<file path="src/rtl/aes_axis_tx.sv">
// AES result block serializer: queues 128-bit result blocks in a small FIFO and
// streams each one out as BLK_S/WORD_S words on an AXI4-Stream master.
module aes_axis_tx #(
    parameter int BLK_S      = 128,
    parameter int WORD_S     = 32,
    parameter int FIFO_DEPTH = 2,
    parameter bit SWAP_BYTES = 1'b1
) (
    input  logic                  aclk,
    input  logic                  aresetn,
    input  logic [BLK_S-1:0]      blk_in_data,
    input  logic                  blk_in_last,
    input  logic                  blk_in_valid,
    output logic                  blk_in_ready,
    output logic [WORD_S-1:0]     m00_axis_tdata,
    output logic [WORD_S/8-1:0]   m00_axis_tkeep,
    output logic                  m00_axis_tlast,
    output logic                  m00_axis_tvalid,
    input  logic                  m00_axis_tready,
    output logic                  busy,
    output logic                  o_dbg_state
);

    // Handshakes: a transfer happens on a rising edge where valid && ready are
    // both high; valid never waits on ready and held data stays stable until taken.

    localparam int N      = BLK_S / WORD_S;
    localparam int CNT_W  = (N > 1) ? $clog2(N) : 1;
    localparam int PTR_W  = (FIFO_DEPTH > 1) ? $clog2(FIFO_DEPTH) : 1;
    localparam logic [CNT_W-1:0] LAST_WORD = CNT_W'(N - 1);
    localparam logic [PTR_W:0]   DEPTH_CNT = (PTR_W + 1)'(FIFO_DEPTH);

    typedef enum logic {
        S_IDLE = 1'b0,
        S_SEND = 1'b1
    } state_t;

    state_t             r_state;
    state_t             w_state_next;
    logic [BLK_S:0]     r_mem [FIFO_DEPTH];
    logic [PTR_W-1:0]   r_wr_ptr;
    logic [PTR_W-1:0]   r_rd_ptr;
    logic [PTR_W:0]     r_count;
    logic [PTR_W:0]     w_count_next;
    logic               r_in_ready;
    logic [BLK_S-1:0]   r_shift;
    logic               r_last;
    logic [CNT_W-1:0]   r_word_cnt;
    logic               w_push;
    logic               w_pop;
    logic               w_advance;
    logic               w_empty;
    logic               w_last_word;
    logic [BLK_S:0]     w_head;
    logic [WORD_S-1:0]  w_raw;
    logic [WORD_S-1:0]  w_word;

    assign w_push      = blk_in_valid && r_in_ready;
    assign w_empty     = (r_count == '0);
    assign w_last_word = (r_word_cnt == LAST_WORD);
    assign w_head      = r_mem[r_rd_ptr];

    always_comb begin
        w_count_next = r_count;
        case ({w_push, w_pop})
            2'b10:   w_count_next = r_count + (PTR_W + 1)'(1);
            2'b01:   w_count_next = r_count - (PTR_W + 1)'(1);
            default: w_count_next = r_count;
        endcase
    end

    // Ready is registered from the next occupancy, so a full FIFO never sees a push.
    always_ff @(posedge aclk or negedge aresetn) begin
        if (!aresetn) begin
            r_wr_ptr   <= '0;
            r_rd_ptr   <= '0;
            r_count    <= '0;
            r_in_ready <= 1'b0;
        end else begin
            if (w_push) r_wr_ptr <= r_wr_ptr + PTR_W'(1);
            if (w_pop)  r_rd_ptr <= r_rd_ptr + PTR_W'(1);
            r_count    <= w_count_next;
            r_in_ready <= (w_count_next != DEPTH_CNT);
        end
    end

    always_ff @(posedge aclk) begin
        if (w_push) r_mem[r_wr_ptr] <= {blk_in_last, blk_in_data};
    end

    always_comb begin
        w_state_next = r_state;
        w_pop        = 1'b0;
        w_advance    = 1'b0;
        case (r_state)
            S_IDLE: begin
                if (!w_empty) begin
                    w_pop        = 1'b1;
                    w_state_next = S_SEND;
                end
            end
            S_SEND: begin
                if (m00_axis_tready) begin
                    if (!w_last_word) begin
                        w_advance = 1'b1;
                    end else if (!w_empty) begin
                        w_pop = 1'b1;
                    end else begin
                        w_state_next = S_IDLE;
                    end
                end
            end
            default: w_state_next = S_IDLE;
        endcase
    end

    // The current word always sits at the top of the shift register.
    always_ff @(posedge aclk or negedge aresetn) begin
        if (!aresetn) begin
            r_state    <= S_IDLE;
            r_shift    <= '0;
            r_last     <= 1'b0;
            r_word_cnt <= '0;
        end else begin
            r_state <= w_state_next;
            if (w_pop) begin
                r_shift    <= w_head[BLK_S-1:0];
                r_last     <= w_head[BLK_S];
                r_word_cnt <= '0;
            end else if (w_advance) begin
                r_shift    <= r_shift << WORD_S;
                r_word_cnt <= r_word_cnt + CNT_W'(1);
            end
        end
    end

    assign w_raw = r_shift[BLK_S-1 -: WORD_S];

    generate
        if (SWAP_BYTES) begin : g_swap
            always_comb begin
                w_word = '0;
                for (int b = 0; b < WORD_S / 8; b++) begin
                    w_word[8*b +: 8] = w_raw[WORD_S-8-8*b +: 8];
                end
            end
        end else begin : g_noswap
            assign w_word = w_raw;
        end
    endgenerate

    assign blk_in_ready    = r_in_ready;
    assign m00_axis_tdata  = w_word;
    assign m00_axis_tkeep  = '1;
    assign m00_axis_tvalid = (r_state == S_SEND);
    assign m00_axis_tlast  = (r_state == S_SEND) && w_last_word && r_last;
    assign busy            = (r_state == S_SEND) || !w_empty;
    assign o_dbg_state     = (r_state == S_SEND);

endmodule

</file>
<file path="config.mk">
export PLATFORM = ihp-sg13g2
export DESIGN_NAME = aes_axis_tx
export DESIGN_NICKNAME = d
export VERILOG_FILES = /design/src/rtl/aes_axis_tx.sv
export SDC_FILE = /design/constraint.sdc
export NUM_CORES = 1
export LEC_CHECK = 0
export BUFFER_PORTS_ARGS = -buffer_cell sg13g2_buf_2
export CAP_MARGIN = 10
export CORE_UTILIZATION = 30
export DETAILED_ROUTE_END_ITERATION = 8
export SLEW_MARGIN = 20
export SYNTH_ARGS = -nofsm -noshare
export SYNTH_HDL_FRONTEND = slang
export SYNTH_SLANG_ARGS = --single-unit
</file>
<file path="constraint.sdc">
create_clock -name aclk -period 1.09 [get_ports aclk]
set_input_delay 0.218 -clock aclk [delete_from_list [all_inputs] [get_ports aclk]]
set_output_delay 0.218 -clock aclk [all_outputs]
set_load 0.02 [all_outputs]
</file>
# Word level (Yosys, flattened, before mapping)
# Memories as Yosys holds them, arrays and structs flattened.
# Index checks and enable logic that the tools add are counted.
# classes
add_sub_neg	5
magnitude_cmp	0
reduce_logical	7
div_mod_pow	0
shifts	0
n_mux	17
bitwise	1
eq_ne	4
n_mul	0
# ops
operator	count
2-to-1 mux 128 bit	2
2-to-1 mux 1 bit	10
adder 2 x 1 -> 2 bit (second input constant)	2
equality test 2 bit (second input constant)	2
2-to-1 mux 2 bit	2
one-hot mux 1 bit (2 select lines)	2
one-hot mux 2 bit (2 select lines)	1
logical AND 1 bit	3
adder 1 bit (second input constant)	2
equality test 2 x 1 -> 1 bit (second input constant)	1
logical NOT 2 bit	1
!= test 2 bit (second input constant)	1
nonzero test 2 bit	1
subtractor 2 x 1 -> 2 bit (second input constant)	1
logical NOT 1 bit	1
logical OR 1 bit	1
inverter 1 bit	1
# word_totals
reg_bits	137
latch_bits	0
ramBits	258
wordCells	43
input_bits	133
romBits	0
memories	1
out_inout_bits	41
# memory_table
memory	words	width	read_ports	rd_clocked_by_memory_dff	wr	line_no	source
r_mem	2	129	1	0	1	40	logic [BLK_S:0] r_mem [FIFO_DEPTH];

# Longest topological paths before layout
# Gate-level depths: netlist (run 1).
# logic_depth
depth_word	8
depth_mapped	8
mapped_depth_nobuf	4

# Worst setup path after synthesis (run 1)
# OpenSTA, ideal clock, no wires.
# synth_timing
path_kind	reg-to-reg
from	register r_state (netlist: m00_axis_tvalid)
to	register r_shift[88]
period_less_slack_ns	1.053
setup_slack_ns	0.037
setup_ns	0.122
t_required_ns	0.968
t_arrival_ns	0.931
n_path_buf	4
stages_incl_launch_ff	8
path_cell_list	dfrbpq_1 -> buf_4 -> nand3_1 -> buf_2 -> buf_8 -> buf_8 -> mux2_1 -> mux2_1
# synth_between
elab_chain_len	3
elab_cells_between_ends	5
cone_classes	3 x mux; 1 x bitwise; 1 x reduce/logical
# synth_lines
item	line_no	source
start, declared	38	state_t r_state;
start signal, assigned	125	r_state <= w_state_next;
inverter 1 bit	n/a	
one-hot mux 1 bit (2 select lines)	95	case (r_state)
2-to-1 mux 128 bit / nonzero test 2 bit (equally long branches)	n/a	
end signal, assigned	127	r_shift <= w_head[BLK_S-1:0];
end signal, assigned	131	r_shift <= r_shift << WORD_S;
end, declared	46	logic [BLK_S-1:0] r_shift;
# Parallel ways exist; a longest one is shown, timed or not.
# A chain may end at the register's enable or synchronous reset.

# Final worst setup path (run 1)
# layout_timing
from	register r_word_cnt[1]
to	output port m00_axis_tlast
# layout_between
elab_chain_len	3
# layout_lines
item	line_no	source
start, declared	48	logic [CNT_W-1:0] r_word_cnt;
start signal, assigned	132	r_word_cnt <= r_word_cnt + CNT_W'(1);
equality test 2 bit	60	assign w_last_word = (r_word_cnt == LAST_WORD);
logical AND 1 bit (2 in a row)	156	assign m00_axis_tlast = (r_state == S_SEND) && w_last_word && r_last;
end, declared	17	output logic m00_axis_tlast,
# Every way passes these cells.

==> results, run 1 <==
- The run finished with clean final reports.
- The post-synthesis cell count is approximately 1300.
- Measured along the y axis, the die boundary spans 360 um.
- The pre-antenna-repair detailed-routing pass consisted of 4 iterations.
- For the pin with the worst max-slew slack, the measured transition is 0.189 ns.
- The number of global-route vias before repair is 12400.
- Buffers placed on the I/O ports in this run total between 150 and 200.
- Routability-driven placement finished with a final weighted congestion of 0.511.
- Setup slack closes at approximately 0.0072 ns.
- The delay of the slowest critical-path stage is approximately 0.20 ns.
- The tool flagged a number of max-cap violations equal to 0.
- The latest clock arrival within the worst-skew pair is 0.29 ns.
- Walking the worst path, the cells encountered are nand2_2 > nor3_2 > buf_2 > buf_8.
- The max-fanout violation count is 0.
- The number of slew-limit violations in the final report was 0.
- The final clock skew is ~0.010 ns.
- The number of buffers created by CTS is 59.
- The critical path's slowest cell is sg13g2_dfrbpq_2.
- Ranked by total cell area, the synthesized netlist is headed by sg13g2_dfrbpq_1 (61%), sg13g2_mux2_1 (24%), sg13g2_o21ai_1 (2.8%).
- The critical path is of the register to primary output type.
- The number of hold violations in the final report is 0.
- Synthesis instantiated 28 different standard cells from the library.
- Setup repair after global routing could not meet its margin everywhere.
- After detailed routing, the average wire length per cell comes to between 30 and 40 um.
- The flow inserted 0 tap cells.
- Counting flops and latches in the post-synthesis netlist gives about 400.
- The endpoint arrival time on the critical path is 0.86 ns.
- The clock transition at the register clock pins on the worst setup and hold paths after CTS is ~0.030 ns.
- The Metal2 routed wirelength after detailed routing is approximately 29000 um.
- Once layout is done, the placed cells without fillers occupy 0.0406 mm2.
- The peak supply drop is between 40 and 50 mV.
- A synthesized cell averages 24.2 um2.
- Global routing used less than 1% of the available Metal4 tracks.
- Relative to the synthesized area, the layout overhead comes to 27.8%.
- The post-DP HPWL is between 40000 and 50000 um.
- In this run the deepest clock path goes through 3 buffers.
- Summed over all layers, the global routing overflow is 0.
- The sequential element share of the synthesized area is around three fifths.
- The pin count of the biggest net entering global routing is 9.
- The number of antenna diodes in the final layout is 0.
- The starting density of the core is between 30% and 40%.
- The path class of the lowest-slack min-delay path is input pin to register.
- The post-synthesis instance area is about 0.032 mm2.
- The die covers 0.130 mm2.
- The first global-routing pass estimated between 90000 and 100000 um of wire.
- The sum of negative setup slack is 0 ns.
- The floorplan has 85 rows.
- Counting every sink on the clock net gives a little under 400.
- The Metal3 wirelength from detailed routing is roughly 34000 um.
- The remaining antenna violation count after routing is 0.
- The initial DRC count is between 300 and 400.
- The worst setup path is captured at a primary output.
- For this run, design rule violations remaining after detail routing come to 0.
- The Metal3 usage in global routing is between 10% and 20%.
- The final core utilization is 38.9%.
- Setup violations remaining at the end of the flow were counted as 0.
- The worst setup path is launched from a register.
- Before CTS, the worst setup slack after placement is -0.265 ns.
- The die is about 360 um wide.
- The master cell of the clock root buffer is sg13g2_buf_16.
- The post-placement cell area is 0.0367 mm2.
- The maximum level of the CTS H-tree is 3.
- For this block, the routed nets add up to 63200 um of wire.
- After detailed routing, the number of vias per cell comes to 5.68.
- The clock tree from TritonCTS is built.
- Of the available clock period, the critical path in the final layout requires between 90 and 100%.
- The number of antenna violations at the first check in global routing is 0.
- At the end of the flow, the number of nets in the layout was roughly 2000.
- The maximum net fanout on the critical path is 4.
- The routed via count is approximately 11000.
- The count of hold buffers inserted by post-cts repair is 0.
- After detailed routing, the Metal4 layer carries 281 um of wire.
- The floorplan step defined a core boundary enclosing between 0.1 and 0.15 mm2.
- Summed over all cells, the static leakage comes to approximately 4300 nW.
- The number of top-level pins is 174.
- The shortest clock period the worst path allows after layout is between 1 and 1.5 ns.
- The synthesized design spends more area on one cell type than any other, namely sg13g2_dfrbpq_1.
- Global routing consumed, on the Metal2 layer, 12.6% of the routing resources.
- The most numerous cell in the Yosys netlist is sg13g2_mux2_1.
- Power spread over the standard cell area amounts to between 1500 and 2000 mW/mm2.
- For this run, the leading register cell type out of synthesis is sg13g2_dfrbpq_1.
- Of the post-synthesis cell area, the dominant cell type holds around 61%.
- The number of filler cells placed in the layout is 6191.
- The fraction of final layout cells with drive strength greater than 1 is 21.7%.
- The required arrival time at the worst endpoint is 0.87 ns.
- For this run, the number of Yosys warnings is 1.
- The achievable frequency is approximately 0.9 GHz.
- The global routing stage identified its most utilized layer as Metal2.
- The commonest cells after synthesis are sg13g2_mux2_1 (421), sg13g2_dfrbpq_1 (395), sg13g2_o21ai_1 (98), sg13g2_nand2_1 (68), sg13g2_a22oi_1 (63).
- The remaining max-slew budget at the tightest pin is around 92%.
- Across every metal layer, demand over resource in global routing totals 6.30%.
-- critical path, delay by kind of cell (launching register included) --
kind / cells / cell delay, ns
buf+inv: 2 / 0.21
simple gates: 2 / 0.18
flops: 1 / 0.20
-- through the flow --
stage               hold slack (ns)  cells  total power [mW]
floorplan                     0.266   1573              42.5
global route                 0.0589   1904              65.6
finish                        0.123   1904              62.8
global placement              0.277   1822              48.0
CTS                          0.0669   1895              62.0
detailed placement            0.282   1823              48.5
-- worst paths after layout --
check / start / to / slack (ns) / depth (start not counted)
max: r_word_cnt[1] / m00_axis_tlast / 0.007 / 4
min: blk_in_data[73] / r_mem[0][73] / 0.12 / 2
max reg2reg: r_word_cnt[0] / r_shift[12] / 0.02 / 7
min reg2reg: r_shift[1] / r_shift[1] / 0.29 / 2
min in group asynchronous: aresetn / r_shift[98] / 0.22 / 2
max in group asynchronous: aresetn / r_shift[21] / 0.55 / 4
-- layout by cell type (no fill, tap or decap), types with 2 or more instances in the layout --
cell	count
sg13g2_buf_1	68
sg13g2_nor2_1	2
sg13g2_tiehi	262
sg13g2_mux2_1	421
sg13g2_buf_8	79
sg13g2_buf_16	81
sg13g2_a22oi_1	63
sg13g2_dfrbpq_2	5
sg13g2_and2_1	3
sg13g2_a21oi_2	2
sg13g2_buf_4	31
sg13g2_buf_2	207
sg13g2_nand2_1	67
sg13g2_nor2b_1	32
sg13g2_inv_1	3
sg13g2_dfrbpq_1	390
sg13g2_nand3_1	39
sg13g2_a21oi_1	34
sg13g2_nor2_2	2
sg13g2_xnor2_1	4
sg13g2_nand2_2	3
sg13g2_o21ai_1	98
-- state kept, by name, summed over array words and instances (netlist names) --
signal           flops
r_mem              258
r_shift            128
r_count              2
r_word_cnt           2
blk_in_ready         1
m00_axis_tvalid      1
r_last               1
r_rd_ptr             1
r_wr_ptr             1
-- kinds of logic (layout without fill, tap and decap cells) --
logic type	Yosys count	count (layout)	share of synthesized area, %
AOI/OAI and AO/OA	199	199	6.08
xor gates and xnor gates	4	4	0.183
buffers and inverters	139	470	4.70
DFF	395	395	60.9
muxes	421	421	24.1
other	1	262	0.0229
and+or+nand+nor	153	153	4.02
-- per-layer routing --
metal,up-vias,share of wire (%)
Metal1,5916,-
Metal3,69,54
Metal5,-,0
Metal4,0,0.44
Metal2,4835,46
-- area by class of cell --
type	instances	area, um2	area share [%]
repair buffers	400	5370	13.2
tie cells	262	1900	4.69
clock buffers	66	2990	7.38
flip-flops and latches	395	19400	47.7
multi-input cells	777	10900	26.9
inverters	4	27.2	0.0671
-- power by group --
part	internal, mW	total, mW	switching [mW]
Clock	8.79	13.2	4.39
Combinational	11.1	18.2	7.07
Sequential	29.0	31.4	2.45
Total	48.9	62.8	13.9
-- timing repair --
action	CTS	global route
pin swaps	5	29
resized for setup	24	74
setup buffers	7	9
cloned	0	0
setup endpoints to repair	119	162
Power figures use the tool's default switching activity.
==> inputs of run 2 (changes only) <==
--- a/config.mk
+++ b/config.mk
@@ -9,6 +9,7 @@
 export CAP_MARGIN = 10
 export CORE_UTILIZATION = 30
 export DETAILED_ROUTE_END_ITERATION = 8
+export PLACE_DENSITY = 0.51
 export SLEW_MARGIN = 20
 export SYNTH_ARGS = -nofsm -noshare
 export SYNTH_HDL_FRONTEND = slang
==> run 2 against run 1 <==
Die area unchanged. Utilization fell by 0.52 points. Combinational power down 6%. Global-route usage fell by 0.063 points. Maximum frequency up 2.5%. Hold slack better by 0.0027 ns. Via count fell by 1.3%. Sequential share of layout area is 0.65 points higher. Critical endpoint unchanged. Highest routed layer unchanged.
==> results, run 2 (synthesis gave the netlist of run 1 again) <==
- The largest register by flop count is r_mem.
- The shortest clock period the worst path allows after layout was 1.06 ns (-0.0265 ns).
- The power per cell area was 1540 mW/mm2 (-0.51%).
- The routed via count is 10700 (-1.3%).
- The max-fanout violation count is 0 (unchanged).
- The minimum setup slack in the final design is 0.0337 ns (+0.0265 ns).
- Walking the worst path, the cells encountered are nand2_2 > buf_8 > nor3_2 > buf_8.
- The peak supply drop is 38.1 mV (-15%).
- The overall global routing resource usage is 6.24% (-0.063 points).
- STA classifies the critical path startpoint as a register.
- The number of hold violations in the final report is 0 (unchanged).
- The reported leakage power came to 4340 nW (+0.16%).
- The final RePlAce weighted congestion is 0.502 (-1.9%).
- The top cell types in the final layout, fill and taps aside, are sg13g2_mux2_1 (421), sg13g2_dfrbpq_1 (390), sg13g2_tiehi (262).
- The count of hold buffers inserted by post-cts repair was 0 (unchanged).
- The achievable frequency is 0.947 GHz (+2.5%).
- The number of remaining DRC errors is 0 (unchanged).
- The average via count per standard cell was 5.61 (-1.3%).
- The Metal2 routed wirelength after detailed routing is 28300 um (-1.9%).
- The number of slew-limit violations in the final report is 0 (unchanged).
- The slew at the pin closest to its max-slew limit was 0.237 ns (+0.0481 ns).
- The number of core rows is 85 (unchanged).
- The net total in the final layout is 2033 (+0.049%).
- The Metal3 wirelength from detailed routing is 33900 um (-0.54%).
- The latest clock arrival within the worst-skew pair is 0.29 ns (about the same).
- The cell seen most often among critical-path stages is sg13g2_buf_8.
- The pin count of the biggest net entering global routing came to 9 (unchanged).
- The fraction of final layout cells with drive strength greater than 1 was 21.4% (-0.33 points).
- The sum of negative setup slack is 0 ns (unchanged).
- The number of well-tap cells placed came to 0 (unchanged).
- The maximum root-to-sink buffer count was 3 (unchanged).
- The worst-case hold slack came to 0.125 ns (+0.00266 ns).
- The count of maximum capacitance violations is 0 (unchanged).
- The overall die area is 0.130 mm2 (unchanged).
- The number of port buffers is 169 (unchanged).
- The final clock skew came to 0.00944 ns (-0.000844 ns).
- The maximum net fanout on the critical path is 3 (-1).
- The overall die width is 360 um (unchanged).
- The sum of overflow across all layers after global routing was 0 (unchanged).
- The clock transition at the register clock pins on the worst setup and hold paths after CTS is 0.03 ns (about the same).
- The number of clock sinks seen by CTS is 395 (unchanged).
- From synthesis to final layout, the design area changed by 26.1%.
- The number of antenna diodes is 0 (unchanged).
- The aggregate routed wire length came to 62400 um (-1.2%).
- Setup repair after global routing could not meet its margin everywhere.
- The first-pass GRT wire length is 92400 um (-1.1%).
- The post-DP HPWL came to 49400 um (-1.0%).
- The required arrival time at the worst endpoint is 0.87 ns (about the same).
- The initial DRC count was 274 (-19%).
- The critical path in this run is classified as register to primary output.
- The routed wire length on Metal4 is 237 um (-16%).
- The fraction of the cycle the final worst path needs is 96.9% (-2.4 points).
- The number of buffers created by CTS is 59 (unchanged).
- The starting density of the core is 30.4% (unchanged).
- The number of antenna violations at the first check in global routing is 0 (unchanged).
- The tree is rooted in a sg13g2_buf_16.
- The delay of the slowest critical-path stage is 0.19 ns (about the same).
- The overall die height is 360 um (unchanged).
- In the final layout, the registers with the most flip-flops are r_mem (258), r_shift (128).
- The min-delay analysis places its worst path in the category input pin to register.
- Leaving out fill and tap cells, the most frequent cell in the layout is sg13g2_mux2_1.
- The worst setup path is captured at a primary output.
- The maximum level of the CTS H-tree came to 3 (unchanged).
- The critical path's slowest cell is sg13g2_dfrbpq_2.
- The number of global-route vias before repair is 12400 (+0.065%).
- The run finished with clean final reports.
- Among cell families on the critical path, the largest total delay comes from buffers and inverters.
- The clock tree from TritonCTS is built.
- The number of top-level pins is 174 (unchanged).
- The remaining max-slew budget at the tightest pin is 90.5% (-1.9 points).
- The endpoint arrival time on the critical path is 0.84 ns (-0.02 ns).
- The detailed-router iteration count before antenna repair is 4 (unchanged).
- The routed length per instance is 32.8 um (-1.3%).
- The number of flip-flops in the largest register is 258 (unchanged).
- The combined buffer and inverter count along the critical path came to 2 (unchanged).
- The remaining antenna violation count after routing is 0 (unchanged).
- The placeable core region is 0.104 mm2 (unchanged).
- The final setup violation count came to 0 (unchanged).
- The setup slack at placement is -0.0681 ns (+0.197 ns).
==> run 2: cell types whose count changed in the layout (fill, tap and decap cells not counted), moves of 2 or more <==
| cell | change |
|---|---|
| sg13g2_buf_2 | +11 |
| sg13g2_a21oi_2 | +2 |
| sg13g2_buf_16 | -10 |
| sg13g2_buf_4 | +9 |
| sg13g2_buf_1 | +7 |
| sg13g2_buf_8 | -16 |
| sg13g2_a21oi_1 | -2 |
==> run 2: worst reg2reg max path: stages (launching register included) <==
cell	delay, ns
sg13g2_dfrbpq_2	0.19
sg13g2_nand2_2	0.07
sg13g2_nand3_1	0.07
sg13g2_buf_4	0.11
sg13g2_buf_8	0.09
sg13g2_buf_4	0.13
sg13g2_mux2_1	0.17
sg13g2_mux2_1	0.11
==> run 2: through the flow <==
step / instance area (um2) / power [mW] / utilization (%) / cells
2_1_floorplan: 33600 / 42.5 / - / 1573
3_3_place_gp: 36800 / 48.4 / 35.2 / 1829
3_5_place_dp: 36800 / 48.6 / 35.2 / 1830
4_1_cts: 39800 / 62.1 / 38.2 / 1897
5_1_grt: 40000 / 64.6 / 38.3 / 1905
6_report: 40000 / 61.6 / 38.3 / 1905
==> run 2: layout make-up <==
class | instances | area [um2]
Fill cell | 6249 | 64400
Timing Repair Buffer | 401 | 4820
Multi-Input combinational cell | 777 | 10900
Sequential cell | 395 | 19400
Tie cell | 262 | 1900
Clock buffer | 66 | 2990
Inverter | 4 | 21.8
==> run 2: worst paths after layout <==
| check | from | end | slack, ns | depth (start not counted) |
|---|---|---|---|---|
| min reg2reg | r_shift[27] | r_shift[27] | 0.29 | 2 |
| min | blk_in_data[40] | r_mem[0][40] | 0.13 | 2 |
| max reg2reg | r_word_cnt[1] | r_shift[97] | 0.04 | 7 |
| min in group asynchronous | aresetn | r_shift[122] | 0.18 | 1 |
| max | r_word_cnt[1] | m00_axis_tlast | 0.03 | 4 |
| max in group asynchronous | aresetn | r_shift[24] | 0.38 | 5 |
==> run 2: where the power goes <==
group	internal [mW]	total, mW	switching, mW
Sequential	29.0	31.3	2.33
Clock	8.79	13.2	4.41
Combinational	10.2	17.1	6.94
==> run 2: what timing repair did <==
action / 4_1_cts / 5_1_grt
setup endpoints to repair: 61 / 90
cloned: 0 / 0
resized for setup: 13 / 22
pin swaps: 0 / 9
setup buffers: 2 / 9
==> run 2: routing by layer <==
layer | track usage, % | share of wire [%]
Metal5 | 0 | 0
Metal4 | 0 | 0.38
Metal2 | 12.4 | 45
Metal3 | 12.4 | 54
==> inputs of run 3 (changes only) <==
--- a/config.mk
+++ b/config.mk
@@ -10,6 +10,8 @@
 export CORE_UTILIZATION = 30
 export DETAILED_ROUTE_END_ITERATION = 8
 export PLACE_DENSITY = 0.51
+export REMOVE_ABC_BUFFERS = 1
+export SKIP_CTS_REPAIR_TIMING = 1
 export SLEW_MARGIN = 20
 export SYNTH_ARGS = -nofsm -noshare
 export SYNTH_HDL_FRONTEND = slang
==> run 3 against run 2 <==
Count of clock-buffer cells in the layout did not move. Non-clock buffer count rose by 22. Critical path depth did not move. The run now ends with negative setup slack unresolved. Global-route usage barely moved. First-iteration DRC count rose by 26%. Power rose by 2.0%. Utilization rose by 0.67 points. Via count rose by 0.90%. Largest power group unchanged. Critical endpoint unchanged. Highest routed layer unchanged. Routed wire length rose by 0.16%. Die area did not move. Worst setup slack got worse by 0.064 ns. Clock skew fell by 0.0018 ns.
==> results, run 3 (synthesis gave the netlist of run 1 again) <==
- The post-DP HPWL is 48500 um (-1.9%).
- The maximum level of the CTS H-tree is 3 (unchanged).
- The largest registers in the layout are r_mem (258), r_shift (128).
- The flip-flop and latch area was 0.0194 mm2 (about the same).
- The library cells used most frequently in the layout, excluding fill and tap cells, are sg13g2_mux2_1 (421), sg13g2_dfrbpq_1 (389), sg13g2_tiehi (262).
- The signed area change from the synthesized netlist to the final layout is 28.3%.
- The latest clock arrival within the worst-skew pair is 0.30 ns (about the same).
- The number of slew-limit violations in the final report was 0 (unchanged).
- The remaining antenna violation count after routing is 0 (unchanged).
- The total power consumption of the routed design is 62.9 mW (+2.0%).
- The final core utilization came to 39.0% (+0.67 points).
- The required arrival time at the worst endpoint is 0.87 ns (about the same).
- The minimum setup slack in the final design is -0.0299 ns (-0.0637 ns).
- The number of core rows is 85 (unchanged).
- The final RePlAce weighted congestion is 0.501 (-0.24%).
- The maximum net fanout on the critical path was 4 (+1).
- r_mem holds more flip-flops than any other register.
- The routed via count is 10800 (+0.90%).
- The number of antenna diodes is 0 (unchanged).
- The net total in the final layout is 2055 (+1.1%).
- The initial DRC count was 344 (+26%).
- The overall die height is 360 um (unchanged).
- The number of flip-flops in the largest register was 258 (unchanged).
- The number of remaining DRC errors came to 0 (unchanged).
- The power per cell area is 1540 mW/mm2 (+0.21%).
- The path class of the lowest-slack min-delay path is input pin to register.
- The overall global routing resource usage is 6.22% (-0.016 points).
- The worst setup path is launched from a register.
- The placeable core region is 0.104 mm2 (unchanged).
- The number of hold violations in the final report is 0 (unchanged).
- The final setup violation count is 1 (+1).
- The detailed-router iteration count before antenna repair was 4 (unchanged).
- Walking the worst path, the cells encountered are nand2_2 > buf_1 > nor3_2 > buf_2.
- The checks that failed: negative setup slack.
- The clock transition at the register clock pins on the worst setup and hold paths after CTS came to 0.03 ns (about the same).
- The number of top-level pins came to 174 (unchanged).
- The number of well-tap cells placed is 0 (unchanged).
- The number of port buffers was 169 (unchanged).
- The achievable frequency is 0.893 GHz (-5.7%).
- The slew at the pin closest to its max-slew limit is 0.238 ns (+0.000254 ns).
- The starting density of the core was 30.4% (unchanged).
- The aggregate routed wire length is 62500 um (+0.16%).
- The clock tree from TritonCTS is built.
- The final clock skew is 0.00766 ns (-0.00178 ns).
- The tree is rooted in a sg13g2_buf_16.
- The number of antenna violations at the first check in global routing was 0 (unchanged).
- The first-pass GRT wire length is 92600 um (+0.18%).
- The number of clock sinks seen by CTS is 395 (unchanged).
- The overall die area is 0.130 mm2 (unchanged).
- The fraction of the cycle the final worst path needs is 103% (+5.8 points).
- The maximum root-to-sink buffer count is 3 (unchanged).
- The worst setup path is captured at a primary output.
- Setup repair after global routing could not meet its margin everywhere.
- The endpoint arrival time on the critical path is 0.90 ns (+0.06 ns).
- The total area of multi-input combinational cells is 0.0109 mm2 (about the same).
- The number of filler cells placed in the layout was 6224 (-0.40%).
- The count of maximum capacitance violations is 0 (unchanged).
- The reported leakage power was 4320 nW (-0.60%).
- The average via count per standard cell is 5.59 (-0.25%).
- The routed length per instance was 32.4 um (-0.98%).
- The pin count of the biggest net entering global routing was 9 (unchanged).
- The max-fanout violation count came to 0 (unchanged).
- The overall die width is 360 um (unchanged).
- The classification of the worst setup path is register to primary output.
- The fraction of final layout cells with drive strength greater than 1 is 21.4% (-0.037 points).
- The remaining max-slew budget at the tightest pin came to 90.5% (about the same).
- The shortest clock period the worst path allows after layout is 1.12 ns (+0.0637 ns).
- The number of global-route vias before repair is 12500 (+0.47%).
- The sum of overflow across all layers after global routing is 0 (unchanged).
- The commonest non-fill, non-tap cell in the layout is sg13g2_mux2_1.
- The peak supply drop is 26.5 mV (-30%).
- The setup slack at placement is -0.326 ns (-0.258 ns).
- The number of buffers created by CTS is 59 (unchanged).
- The run finished, with violations left.
- The delay of the slowest critical-path stage came to 0.20 ns (about the same).
- The slowest stage of the critical path belongs to the cell sg13g2_dfrbpq_2.
## run 3: routing by layer
layer / track usage, % / wire length (um)
Metal2: 12.3 / 28000
Metal3: 12.4 / 34400
Metal4: 0 / 70
Metal5: 0 / 0
## run 3: final timing paths
path	startpoint	endpoint	slack, ns	depth (start not counted)
max in group asynchronous	aresetn	r_shift[21]	0.51	4
worst min-delay path	blk_in_data[96]	r_mem[0][96]	0.12	2
worst max-delay path	r_word_cnt[1]	m00_axis_tlast	-0.03	4
worst max register to register	r_word_cnt[1]	r_shift[127]	0.01	7
min in group asynchronous	aresetn	r_shift[126]	0.16	1
worst min register to register	r_shift[21]	r_shift[21]	0.29	2
## run 3: stage by stage
step                      instances  hold WS, ns  cell area (um2)  setup TNS (ns)
after floorplan                1438        0.268            32200         -604.66
after global placement         1844        0.278            37100           -6.64
after detailed placement       1848        0.281            37200          -17.98
after CTS                      1914       0.0595            40200           -9.40
after global routing           1927       0.0577            40700           -1.72
final                          1927        0.120            40700         -0.0299
## run 3: cell type report
cell class | count | share of cell area (%)
Sequential cell | 395 | 47.5
Multi-Input combinational cell | 777 | 26.8
Timing Repair Buffer | 423 | 13.6
Clock buffer | 66 | 7.35
Tie cell | 262 | 4.67
Inverter | 4 | 0.0579
## run 3: critical path: cells and delay by family (launching register included)
family | cells | cell delay (ns)
buffers and inverters | 2 | 0.22
DFF | 1 | 0.20
and+or+nand+nor | 2 | 0.19
## run 3: power breakdown
group / internal, mW / switching, mW
Clock: 8.79 / 4.43
Sequential: 29.0 / 2.27
Combinational: 11.1 / 7.27
Total: 48.9 / 14.0
